--- src/rtl/fetch_pc_unit.sv ---
// fetch_pc_unit: instruction-fetch front end. Holds the PC, issues one-outstanding
// fetches to instruction memory, buffers the returned word for decode and applies
// branch/jump redirects.
//
// Ports
//   clk_i, rstn_i            rising-edge clock, synchronous active-low reset
//   redirect_pc_i            address of the branch/jump instruction causing a redirect
//   branch_taken_i           take branch, target = redirect_pc + 4 + imm_sl2 (wins over jump)
//   imm_sl2_i                sign-extended branch offset already scaled by 4
//   jump_i                   take jump, target = {(redirect_pc + 4)[n-1:28], jump_index, 2'b00}
//   jump_index_i             26-bit jump instruction index
//   imem_req_o, imem_ready_i fetch request handshake; imem_addr_o always carries the PC
//   imem_rvalid_i, imem_rdata_i  exactly one response per accepted request
//   instr_valid_o, instr_ready_i decode handshake for instr_o fetched from instr_pc_o
module fetch_pc_unit #(
    parameter int unsigned  n        = 32,
    parameter logic [n-1:0] RESET_PC = '0
) (
    input  logic         clk_i,
    input  logic         rstn_i,
    input  logic [n-1:0] redirect_pc_i,
    input  logic         branch_taken_i,
    input  logic [n-1:0] imm_sl2_i,
    input  logic         jump_i,
    input  logic [25:0]  jump_index_i,
    output logic         imem_req_o,
    output logic [n-1:0] imem_addr_o,
    input  logic         imem_ready_i,
    input  logic         imem_rvalid_i,
    input  logic [31:0]  imem_rdata_i,
    output logic         instr_valid_o,
    output logic [31:0]  instr_o,
    output logic [n-1:0] instr_pc_o,
    input  logic         instr_ready_i
);
    typedef enum logic [1:0] {IDLE, REQ, WAIT, HOLD} state_e;

    state_e       state_q;
    logic [n-1:0] pc_q, pc_d, pend_q, instr_pc_q, seq_pc, br_tgt, jmp_tgt;
    logic [31:0]  instr_q;
    logic         drop_q, req_q, valid_q, redir, acc, busy;

    assign seq_pc = redirect_pc_i + n'(4);
    assign br_tgt = seq_pc + imm_sl2_i;
    assign redir  = branch_taken_i | jump_i;
    assign acc    = req_q & imem_ready_i;
    // A response is still owed by memory: either the live fetch or a stale one.
    assign busy   = (state_q == WAIT) | drop_q;

    always_comb begin
        jmp_tgt = seq_pc;
        jmp_tgt[27:0] = {jump_index_i, 2'b00};
    end

    // Redirect overrides the sequential +4 step taken on an accepted fetch.
    assign pc_d = redir ? (branch_taken_i ? br_tgt : jmp_tgt) : acc ? pc_q + n'(4) : pc_q;

    // req_q/valid_q mirror (state == REQ && !drop) and (state == HOLD) as flops,
    // so neither handshake output has a combinational path from any input.
    // drop also gates the request: while a stale response is owed no new fetch
    // may be issued, which keeps memory strictly one-outstanding after reset.
    always_ff @(posedge clk_i) begin
        if (!rstn_i) begin
            state_q    <= IDLE;
            pc_q       <= RESET_PC;
            req_q      <= 1'b0;
            valid_q    <= 1'b0;
            instr_q    <= '0;
            instr_pc_q <= '0;
            // Remember a response that is still in flight across reset so it is discarded.
            drop_q     <= (busy & ~imem_rvalid_i) | acc;
        end else begin
            pc_q <= pc_d;
            if (drop_q && imem_rvalid_i)
                drop_q <= 1'b0;
            case (state_q)
                IDLE: begin
                    state_q <= REQ;
                    req_q   <= ~(drop_q & ~imem_rvalid_i);
                end
                REQ: begin
                    if (acc) begin
                        pend_q  <= pc_q;
                        state_q <= WAIT;
                        req_q   <= 1'b0;
                        drop_q  <= redir;
                    end else begin
                        req_q <= ~(drop_q & ~imem_rvalid_i);
                    end
                end
                WAIT: begin
                    if (imem_rvalid_i) begin
                        drop_q <= 1'b0;
                        // A redirect in the arrival cycle kills the word just like drop.
                        if (drop_q || redir) begin
                            state_q <= REQ;
                            req_q   <= 1'b1;
                        end else begin
                            instr_q    <= imem_rdata_i;
                            instr_pc_q <= pend_q;
                            state_q    <= HOLD;
                            valid_q    <= 1'b1;
                        end
                    end else if (redir) begin
                        drop_q <= 1'b1;
                    end
                end
                HOLD: begin
                    if (redir || instr_ready_i) begin
                        state_q <= REQ;
                        req_q   <= 1'b1;
                        valid_q <= 1'b0;
                    end
                end
            endcase
        end
    end

    assign imem_req_o    = req_q;
    assign imem_addr_o   = pc_q;
    assign instr_valid_o = valid_q;
    assign instr_o       = instr_q;
    assign instr_pc_o    = instr_pc_q;
endmodule

--- config.mk ---
export PLATFORM = asap7
export DESIGN_NAME = fetch_pc_unit
export DESIGN_NICKNAME = d
export VERILOG_FILES = /design/src/rtl/fetch_pc_unit.sv
export SDC_FILE = /design/constraint.sdc
export NUM_CORES = 1
export LEC_CHECK = 0
export BUFFER_PORTS_ARGS = -buffer_cell BUFx4_ASAP7_75t_R
export CORE_MARGIN = 2
export CORE_UTILIZATION = 47
export CORNER = TC
export DETAILED_ROUTE_END_ITERATION = 12
export PLACE_DENSITY = 0.77
export SLEW_MARGIN = 0
export SYNTH_ARGS = -nofsm -noshare
export SYNTH_HDL_FRONTEND = slang
export SYNTH_SLANG_ARGS = --single-unit
--- constraint.sdc ---
# times in ps, capacitances in fF
create_clock -name clk_i -period 1290 [get_ports clk_i]
set_input_delay 193.5 -clock clk_i [delete_from_list [all_inputs] [get_ports clk_i]]
set_output_delay 193.5 -clock clk_i [all_outputs]
set_load 2 [all_outputs]
# After elaboration in Yosys (flattened, before gate mapping)
# Index checks and enable logic that the tools add are counted.
word_totals:
  reg_bits: 133
  out_inout_bits: 98
op_classes:
  n_mux: 23
  reduce_logical: 11
  n_addsub: 3
  n_bitwise: 9
  n_eq_ne: 8
ops:
  columns: ["operator", "n"]
  rows:
  - ["32-bit two-way mux", 3]
  - ["32-bit by 3-bit adder with 32-bit output (second input constant)", 2]
  - ["32-bit adder", 1]
  - ["1-bit two-way mux", 12]
  - ["3-bit AND reduction", 4]
  - ["2-bit two-way mux", 4]
  - ["2-bit != test (second input constant)", 4]
  - ["2-bit one-hot mux with 4 select lines", 1]
  - ["2-bit == test (second input constant)", 2]
  - ["1-bit one-hot mux with 2 select lines", 2]
  - ["1-bit one-hot mux with 4 select lines", 1]
  - ["4-bit AND reduction", 1]
  - ["2-bit nonzero test", 2]
  - ["1-bit AND", 3]
  - ["1-bit NOT", 3]
  - ["1-bit bitwise OR", 3]
  - ["2-bit by 1-bit == test with 1-bit output (second input constant)", 1]
  - ["2-bit logical NOT", 1]
  - ["1-bit logical OR", 2]
  - ["2-bit by 1-bit != test with 1-bit output (second input constant)", 1]
  - ["1-bit logical AND", 1]

# Logic depth before layout (Yosys ltp)
# Gate-level depths: netlist of run 1.
logic_depth:
  ltp_word: 6
  depth_mapped: 14
  ltp_nobuf: 13

# Worst setup path after synthesis of run 1
# OpenSTA, ideal clock, no wires.
synth_timing:
  path_kind: "input to register"
  from: "input redirect_pc_i[12]"
  to: "register pc_q[27] (netlist: imem_addr_o[27])"
  t_arrival_ps: 638.5
  slack_ps: 631.0
  setup_ps: 20.6
  path_buffers: 2
  cell_stages: 13
  t_required_ps: 1269.4
  path_cell_list: "BUFx2 > AND5x2 > AND3x1 > BUFx3 > AND3x1 > XNOR2x2 > OA211x2 > AO21x1 > OR5x1 > OA211x2 > XOR2x2 > AO21x1 > AND4x1"
synth_between:
  elab_chain_cells: 4
synth_rtl:
  columns: ["item", "line", "text"]
  rows:
  - ["start: declaration", "21", "input logic [n-1:0] redirect_pc_i,"]
  - ["32-bit by 3-bit adder with 32-bit output", "43", "assign seq_pc = redirect_pc_i + n'(4);"]
  - ["32-bit adder", "44", "assign br_tgt = seq_pc + imm_sl2_i;"]
  - ["32-bit two-way mux (2 in a row)", "56", "assign pc_d = redir ? (branch_taken_i ? br_tgt : jmp_tgt) : acc ? pc_q + n'(4) : pc_q;"]
  - ["end signal: assignment", "73", "pc_q <= pc_d;"]
  - ["end: declaration", "39", "logic [n-1:0] pc_q, pc_d, pend_q, instr_pc_q, seq_pc, br_tgt, jmp_tgt;"]
# No other way between the ends.
# A chain may end at the register's enable or synchronous reset.

# Final worst setup path of run 1
layout_timing:
  from: "input redirect_pc_i[3]"
  to: "register pc_q[27] (netlist: imem_addr_o[27])"
# The elaborated chain is that of the path after synthesis.

==> metrics, run 1 <==
net count after synthesis=1326; Final ANT Viol Nets=0; Remaining DRCs=0; share of cells above drive strength 1=between 40% and 50%; Min-Delay Path Class=reg -> reg; Tmin final=between 600 and 700 ps; Clk pin slew, worst setup/hold paths=15 ps; grt M3 use=17.67%; GR Util All Layers=between 8 and 9%; Cell variety after synth=40; Die X-Extent=21.46 um; Lkg Pwr=0.1589 uW; routing usage on M2=slightly above 20%; syn_area_per_cell=approximately 0.12 sq um; FF-to-FF Start=imem_addr_o[5]$_SDFFE_PN0P_; Max VDD drop=0.8424 mV; R2R setup slack=726 ps; Total Wirelength=between 3 and 4 mm; status=finished, final reports clean; post-synthesis adder-cell area fraction=under 10%; r2r endpoint=imem_addr_o[30]$_SDFFE_PN0P_; DR iter-0 viols=~260; per-cell routed wire length=2.352 um; Final #Nets=between 1000 and 1500; ys async rst share=0%; switching part of the total power=28.97%; Port Buffers=~230; R2R cell count=11; maxcap violations=0; Synth Warn #=1; Tcrit/Tclk final=53.18%; final setup vio count=0; Syn Inst Count=1196; critical-path maximum fanout=21; hold path cells=2; top cell type by total area after synthesis=DFFHQNx1; max-slew violations=0; Hold Vio Cnt, Final=0; CP Data Required Time=around 1400 ps; Worst-Skew Late Latency=84 ps; Worst Skew=about 6.2 ps; Num CTS Buffers=17; synth-to-layout area growth=18.79%; cts repair resizes=0; vias in the first global route=10040; ANT cells=0; post-synthesis simple-gate area fraction=about a fifth; Clock Tree Root=BUFx4; 1st-pass router iterations=4; critical-path cell list=BUFx4 -> AND4x1 -> AND3x1 -> AND3x1 -> XNOR2x2 -> OA211x2 -> AO21x1 -> OR5x1 -> OA211x2 -> XOR2x2 -> AO21x1 -> AND4x1; synthesized flop and latch total=about 130; Setup crit end kind=flop; M4 Track Usage GR=between 3 and 4%; Psw=112.9 uW; first-pass GRT wire length=about 5.4 mm; Logic pwr share=29.2%; CTS tree=done; hold buffers post-CTS=0; gr ovfl total=0; die span in y=roughly 21 um; final core utilization=between 50% and 60%; most frequent cell after synthesis=INVx1; Cell Area, Synth=roughly 140 sq um; Synth area leaders=DFFHQNx1 27%, OA211x2 8.7%, AO21x1 8.4%, XNOR2x2 6.4%, OA21x2 5.4%; Slowest cell on crit path=AND4x1; setup TNS=0 ps; Initial Util=a little under half; grt peak-use layer=M2; Least-Margin Pin Slew=228.7 ps; post-synth top area share=between 20% and 30%; Multi-input gate area=just over 90 sq um; Arrival @ worst endpoint=750 ps; total area of sequential cells=38.78 sq um; row count=64; largest family of logic cells by synthesized area=compound AO/OA/AOI/OAI gates; WS Path Type=in -> reg; CTS Buffer Depth=2; Flop pwr share=about two fifths; min-delay src=imem_addr_o[25]$_SDFFE_PN0P_; Detail Placement HPWL=2.819 mm; GP Congestion=between 0.5 and 0.6; Post-CTS Setup Repair Bufs=0; xor and xnor area share after synthesis=9.415%; H-Tree Depth=4; dpl cell area=approximately 160 sq um; DR vias/cell=7.684; ys flop type=DFFHQNx1; Ports=227; pin count of the biggest net entering global routing=96; top cells by count, synth=168 x INVx1, 138 x AO21x1, 133 x DFFHQNx1, 107 x OA211x2; FILL cells=about 1600; core area=300.5 sq um; Critical Path Max Stage Delay=106 ps; Startpoint Class=primary input; sequential fraction of the synthesis area=27.07%; compound-cell area share of the yosys netlist=around a third; total internal power=around 280 uW; RSZ-0062 raised after global routing=no; final instance area=about 170 sq um; slew margin rel.=28.53%; DR vias=roughly 12000; Clock power frac=between 30% and 40%; Max Clk Rate=~1500 MHz; die area=roughly 460 sq um; Hold EP=pend_q[25]$_DFFE_PP_; Power Density=approximately 2300 mW/mm^2; CTS sink cnt=about 130
metrics by stage:
stage	setup slack (ps)	power, uW	instances	hold WS (ps)
floorplan	631.0	243.5	1196	65.33
global placement	528.0	269.2	1475	67.30
detailed placement	525.7	270.2	1475	66.96
CTS	612.3	391.2	1507	65.69
global route	597.6	400.7	1507	67.80
finish	604.0	389.7	1507	65.27
area by class of cell:
class	count	area share, %
clock buffers	20	2.348
clock inverters	12	0.9082
multi-input cells	816	53.68
repair buffers	230	13.76
inverters	168	4.318
well taps	128	2.193
flip-flops and latches	133	22.79
kinds of logic after synthesis:
| group | after synthesis |
|---|---|
| AOI/OAI and AO/OA | 412 |
| xor gates and xnor gates | 84 |
| adders and majority gates | 25 |
| buffers and inverters | 247 |
| DFF | 133 |
| and+or+nand+nor | 295 |
layout by cell type (no fill, tap or decap), types with 24 or more instances in the layout:
cell type  count
MAJx2         24
INVx1        168
NAND2x1       78
OA211x2      107
OA21x2        76
AND3x1        40
AO21x1       138
XOR2x2        26
OR2x2         27
AND2x2        29
DFFHQNx1     133
AND4x1        25
XNOR2x2       57
BUFx4        227
OR3x1         38
power by group through the flow:
stage	combinational [uW]	sequential (uW)	clock, uW
after floorplan	88.3	155	0
after global placement	113	156	0
after detailed placement	114	156	0
after CTS	114	152	125
after global routing	119	153	129
final	114	152	123
layer usage:
layer  routed length (um)  up-vias
M6                      0        0
M4                    367      138
M5                    149        0
M1                      -     4551
M3                   1666      683
M2                   1360     6208
M7                      0        -
worst max path at each step:
stage / startpoint / to / slack (ps) / cells after the start
global placement: redirect_pc_i[3] / imem_addr_o[27]$_SDFFE_PN0P_ / 528 / 12
detailed placement: redirect_pc_i[3] / imem_addr_o[27]$_SDFFE_PN0P_ / 526 / 12
global route: redirect_pc_i[3] / imem_addr_o[27]$_SDFFE_PN0P_ / 598 / 12
floorplan: redirect_pc_i[12] / imem_addr_o[27]$_SDFFE_PN0P_ / 631 / 13
finish: redirect_pc_i[3] / imem_addr_o[27]$_SDFFE_PN0P_ / 604 / 12
CTS: redirect_pc_i[3] / imem_addr_o[27]$_SDFFE_PN0P_ / 612 / 12
state kept, by name (all words and copies together), names as in the netlist:
register and count:
imem_req_o 1, drop_q 1, instr_pc_o 32, imem_addr_o 32
pend_q 32, instr_valid_o 1, state_q 2, instr_o 32
critical path, delay by kind of cell:
| family | cells | cell delay [ps] |
|---|---|---|
| xor gates and xnor gates | 2 | 80 |
| buffers and inverters | 1 | 27 |
| AOI/OAI and AO/OA | 4 | 123 |
| and+or+nand+nor | 5 | 315 |
Power figures use the tool's default switching activity.
==> inputs of run 2 (changes only) <==
--- a/config.mk
+++ b/config.mk
@@ -5,6 +5,7 @@
 export SDC_FILE = /design/constraint.sdc
 export NUM_CORES = 1
 export LEC_CHECK = 0
+export ABC_AREA = 1
 export BUFFER_PORTS_ARGS = -buffer_cell BUFx4_ASAP7_75t_R
 export CORE_MARGIN = 2
 export CORE_UTILIZATION = 47
==> constraint.sdc (replaced) <==
# times in ps, capacitances in fF
create_clock -name clk_i -period 665 [get_ports clk_i]
set_input_delay 99.75 -clock clk_i [delete_from_list [all_inputs] [get_ports clk_i]]
set_output_delay 99.75 -clock clk_i [all_outputs]
set_load 2 [all_outputs]
==> metrics, run 2 <==
Max Clk Rate=~2100 MHz; ys flop type=DFFHQNx1; Ports=227 (unchanged); total internal power=560.4 uW (+100%); WS Path Type=in -> reg; r2r endpoint=imem_addr_o[19]$_SDFFE_PN0P_; Synth Warn #=1 (unchanged); syn_area_per_cell=0.1125 sq um (-6.1%); synth-to-layout area growth=19.28%; worst hold margin=55.32 ps (-9.951 ps); setup TNS=0 ps (unchanged); min-delay src=imem_rdata_i[17]; Worst Skew=5.843 ps (-0.3069 ps); FF-to-FF Start=imem_addr_o[3]$_SDFFE_PN0P_; DP Cell Count=1705 (+16%); Power Density=4340 mW/mm^2 (+89%); Clock power frac=33.6% (+1.9 points); die span in y=22.23 um (+3.6%); pin count of the biggest net entering global routing=111 (+16%); Die X-Extent=22.23 um (+3.6%); Num CTS Buffers=17 (unchanged); Hold EP=instr_o[17]$_SDFFE_PN0P_; Remaining DRCs=0 (unchanged); Initial Util=48.31% (+0.63 points); Final #Nets=1722 (+15%); CP Data Required Time=735 ps (-619 ps); Detail Placement HPWL=3.017 mm (+7.0%); critical-path maximum fanout=12 (-43%); Post-CTS Setup Repair Bufs=0 (unchanged); Lkg Pwr=0.1627 uW (+2.4%); Startpoint Class=primary input; GR Util All Layers=8.628% (-0.32 points); Logic pwr share=29.1% (about the same); final instance area=186.3 sq um (+9.5%); Setup crit end kind=flop; most frequent cell after synthesis=INVx1; Flop pwr share=37.3% (-1.8 points); Hold Vio Cnt, Final=0 (unchanged); RSZ-0062 raised after global routing=no; Cell Area, Synth=156.2 sq um (+9.0%); Final ANT Viol Nets=0 (unchanged); synthesized flop and latch total=133 (unchanged); final core utilization=57.62% (+0.99 points); CTS sink cnt=133 (unchanged); ys async rst share=0% (unchanged); top cells by count, synth=262 x INVx1, 191 x NAND2x1, 141 x NOR2x1, 133 x DFFHQNx1, 121 x AOI21x1; core area=323.3 sq um (+7.6%); Worst-Skew Late Latency=84 ps (about the same); hold buffers post-CTS=0 (unchanged); Clock Tree Root=BUFx4; Min-Delay Path Class=in -> reg; final setup vio count=0 (unchanged); Tmin final=around 480 ps; H-Tree Depth=4 (unchanged); gr ovfl total=0 (unchanged); Post-Layout Cell Count=1737 (+15%); top cell type by total area after synthesis=DFFHQNx1; cts repair resizes=0 (unchanged); Cell variety after synth=41 (+2.5%); Tcrit/Tclk final=between 70 and 80%; Psw=247.9 uW (+120%); maxcap violations=0 (unchanged); Max VDD drop=2.356 mV (+180%); DR vias=11650 (+0.57%); Least-Margin Pin Slew=283.4 ps (+54.69 ps); sequential fraction of the synthesis area=24.83% (-2.2 points); first-pass GRT wire length=5.489 mm (+2.0%); Syn Inst Count=1389 (+16%); leading cell type in the layout, fill and taps excluded=INVx1; ANT cells=0 (unchanged); CTS Buffer Depth=2 (unchanged); Total Wirelength=3.545 mm (about the same); DR vias/cell=6.705 (-13%); R2R cell count=15 (+4); max-slew violations=0 (unchanged); switching part of the total power=30.66% (+1.7 points); net count after synthesis=1519 (+15%); GP Congestion=0.5695 (+1.2%); die area=494.1 sq um (+7.3%); Port Buffers=226 (unchanged); vias in the first global route=10610 (+5.7%); 1st-pass router iterations=4 (unchanged); Clk pin slew, worst setup/hold paths=16 ps (about the same); Synth area leaders=DFFHQNx1 25%, NAND2x1 11%, AOI21x1 9.0%, NOR2x1 7.9%, INVx1 7.3%; slew margin rel.=11.44% (-17 points); status=finished, final reports clean; most frequent cells in the layout=262 x INVx1, 227 x BUFx4, 191 x NAND2x1; post-synth top area share=24.83% (-2.2 points); CTS tree=done; R2R setup slack=197 ps (-529 ps); hold path cells=2 (unchanged); share of cells above drive strength 1=31.78% (-14 points); FILL cells=1761 (+7.1%); DR iter-0 viols=136 (-48%); dpl cell area=180.2 sq um (+9.4%); Arrival @ worst endpoint=546 ps (-204 ps); row count=66 (+3.1%); per-cell routed wire length=2.041 um (-13%)
run 2: cell types whose count changed after synthesis, moves of 27 or more:
cell     change
OA21x2      -46
BUFx2       -30
XNOR2x2     -46
OR3x1       -32
AND3x1      -27
OAI21x1     +50
INVx1       +94
AO21x1      -37
NOR2x1     +122
AOI21x1    +109
OA211x2     -41
NAND2x1    +113
run 2: final cells by class:
type | count | area [sq um] | share of cell area [%]
clock inverter | 10 | 1.137 | 0.6104
tap | 132 | 3.849 | 2.066
sequential | 133 | 38.78 | 20.82
inverter | 272 | 12.04 | 6.464
multi-input combinational | 933 | 101.5 | 54.49
clock buffer | 22 | 5.001 | 2.684
timing repair buffer | 235 | 23.97 | 12.87
run 2: worst max-delay path by stage:
stage | cells past startpoint | to | slack, ps | from
2_1_floorplan | 17 | imem_addr_o[31]$_SDFFE_PN0P_ | 195 | redirect_pc_i[12]
3_3_place_gp | 17 | imem_addr_o[22]$_SDFFE_PN0P_ | 112 | redirect_pc_i[2]
3_5_place_dp | 17 | imem_addr_o[22]$_SDFFE_PN0P_ | 106 | redirect_pc_i[2]
4_1_cts | 18 | imem_addr_o[26]$_SDFFE_PN0P_ | 194 | redirect_pc_i[2]
5_1_grt | 18 | imem_addr_o[29]$_SDFFE_PN0P_ | 170 | redirect_pc_i[2]
6_report | 18 | imem_addr_o[26]$_SDFFE_PN0P_ | 189 | redirect_pc_i[2]
run 2: through the flow:
stage          power (uW)  worst slack, ps
2_1_floorplan       486.2            194.7
5_1_grt             832.2            170.0
3_3_place_gp        541.7            112.5
4_1_cts             812.0            193.9
6_report            808.5            188.8
3_5_place_dp        544.2            106.1
run 2: metal layers:
metal / track usage (%) / share of wire [%] / up-vias / wire length (um)
M2: 20.04 / 41 / 6132 / 1450
M3: 16.50 / 45 / 542 / 1595
M7: 0 / 0 / - / 0
M5: 2.455 / 4.2 / 0 / 150
M1: - / - / 4829 / -
M4: 3.050 / 9.8 / 143 / 348
M6: 0 / 0 / 0 / 0
run 2: power groups by stage:
stage	combinational, uW	clock [uW]	sequential, uW
after floorplan	180	0	307
after global placement	233	0	309
after detailed placement	235	0	309
after CTS	236	275	301
after global routing	247	282	302
final	235	272	301
run 2: critical path, cell delays in order:
cell and delay, ps:
BUFx4 25, NAND2x2 19, NOR2x2 39, NAND2x2 56, NOR2x2 39, INVx1 19
NAND2x1 18, XOR2x2 43, NOR2x1 16, INVx2 14, NOR2x1 16, INVx1 17
NOR2x1 20, OAI21x1 18, NAND2x1 14, XOR2x1 28, OAI21x1 18, AOI21x1 15
run 2: logic make-up (layout without fill, tap and decap cells):
group | Yosys count | in the layout | share of synthesized area, %
AOI/OAI and AO/OA | 403 | 403 | 28.75
buffers and inverters | 323 | 539 | 10.17
adders and majority gates | 3 | 3 | 0.3080
and+or+nand+nor | 464 | 464 | 29.42
xor gates and xnor gates | 63 | 63 | 6.515
DFF | 133 | 133 | 24.83
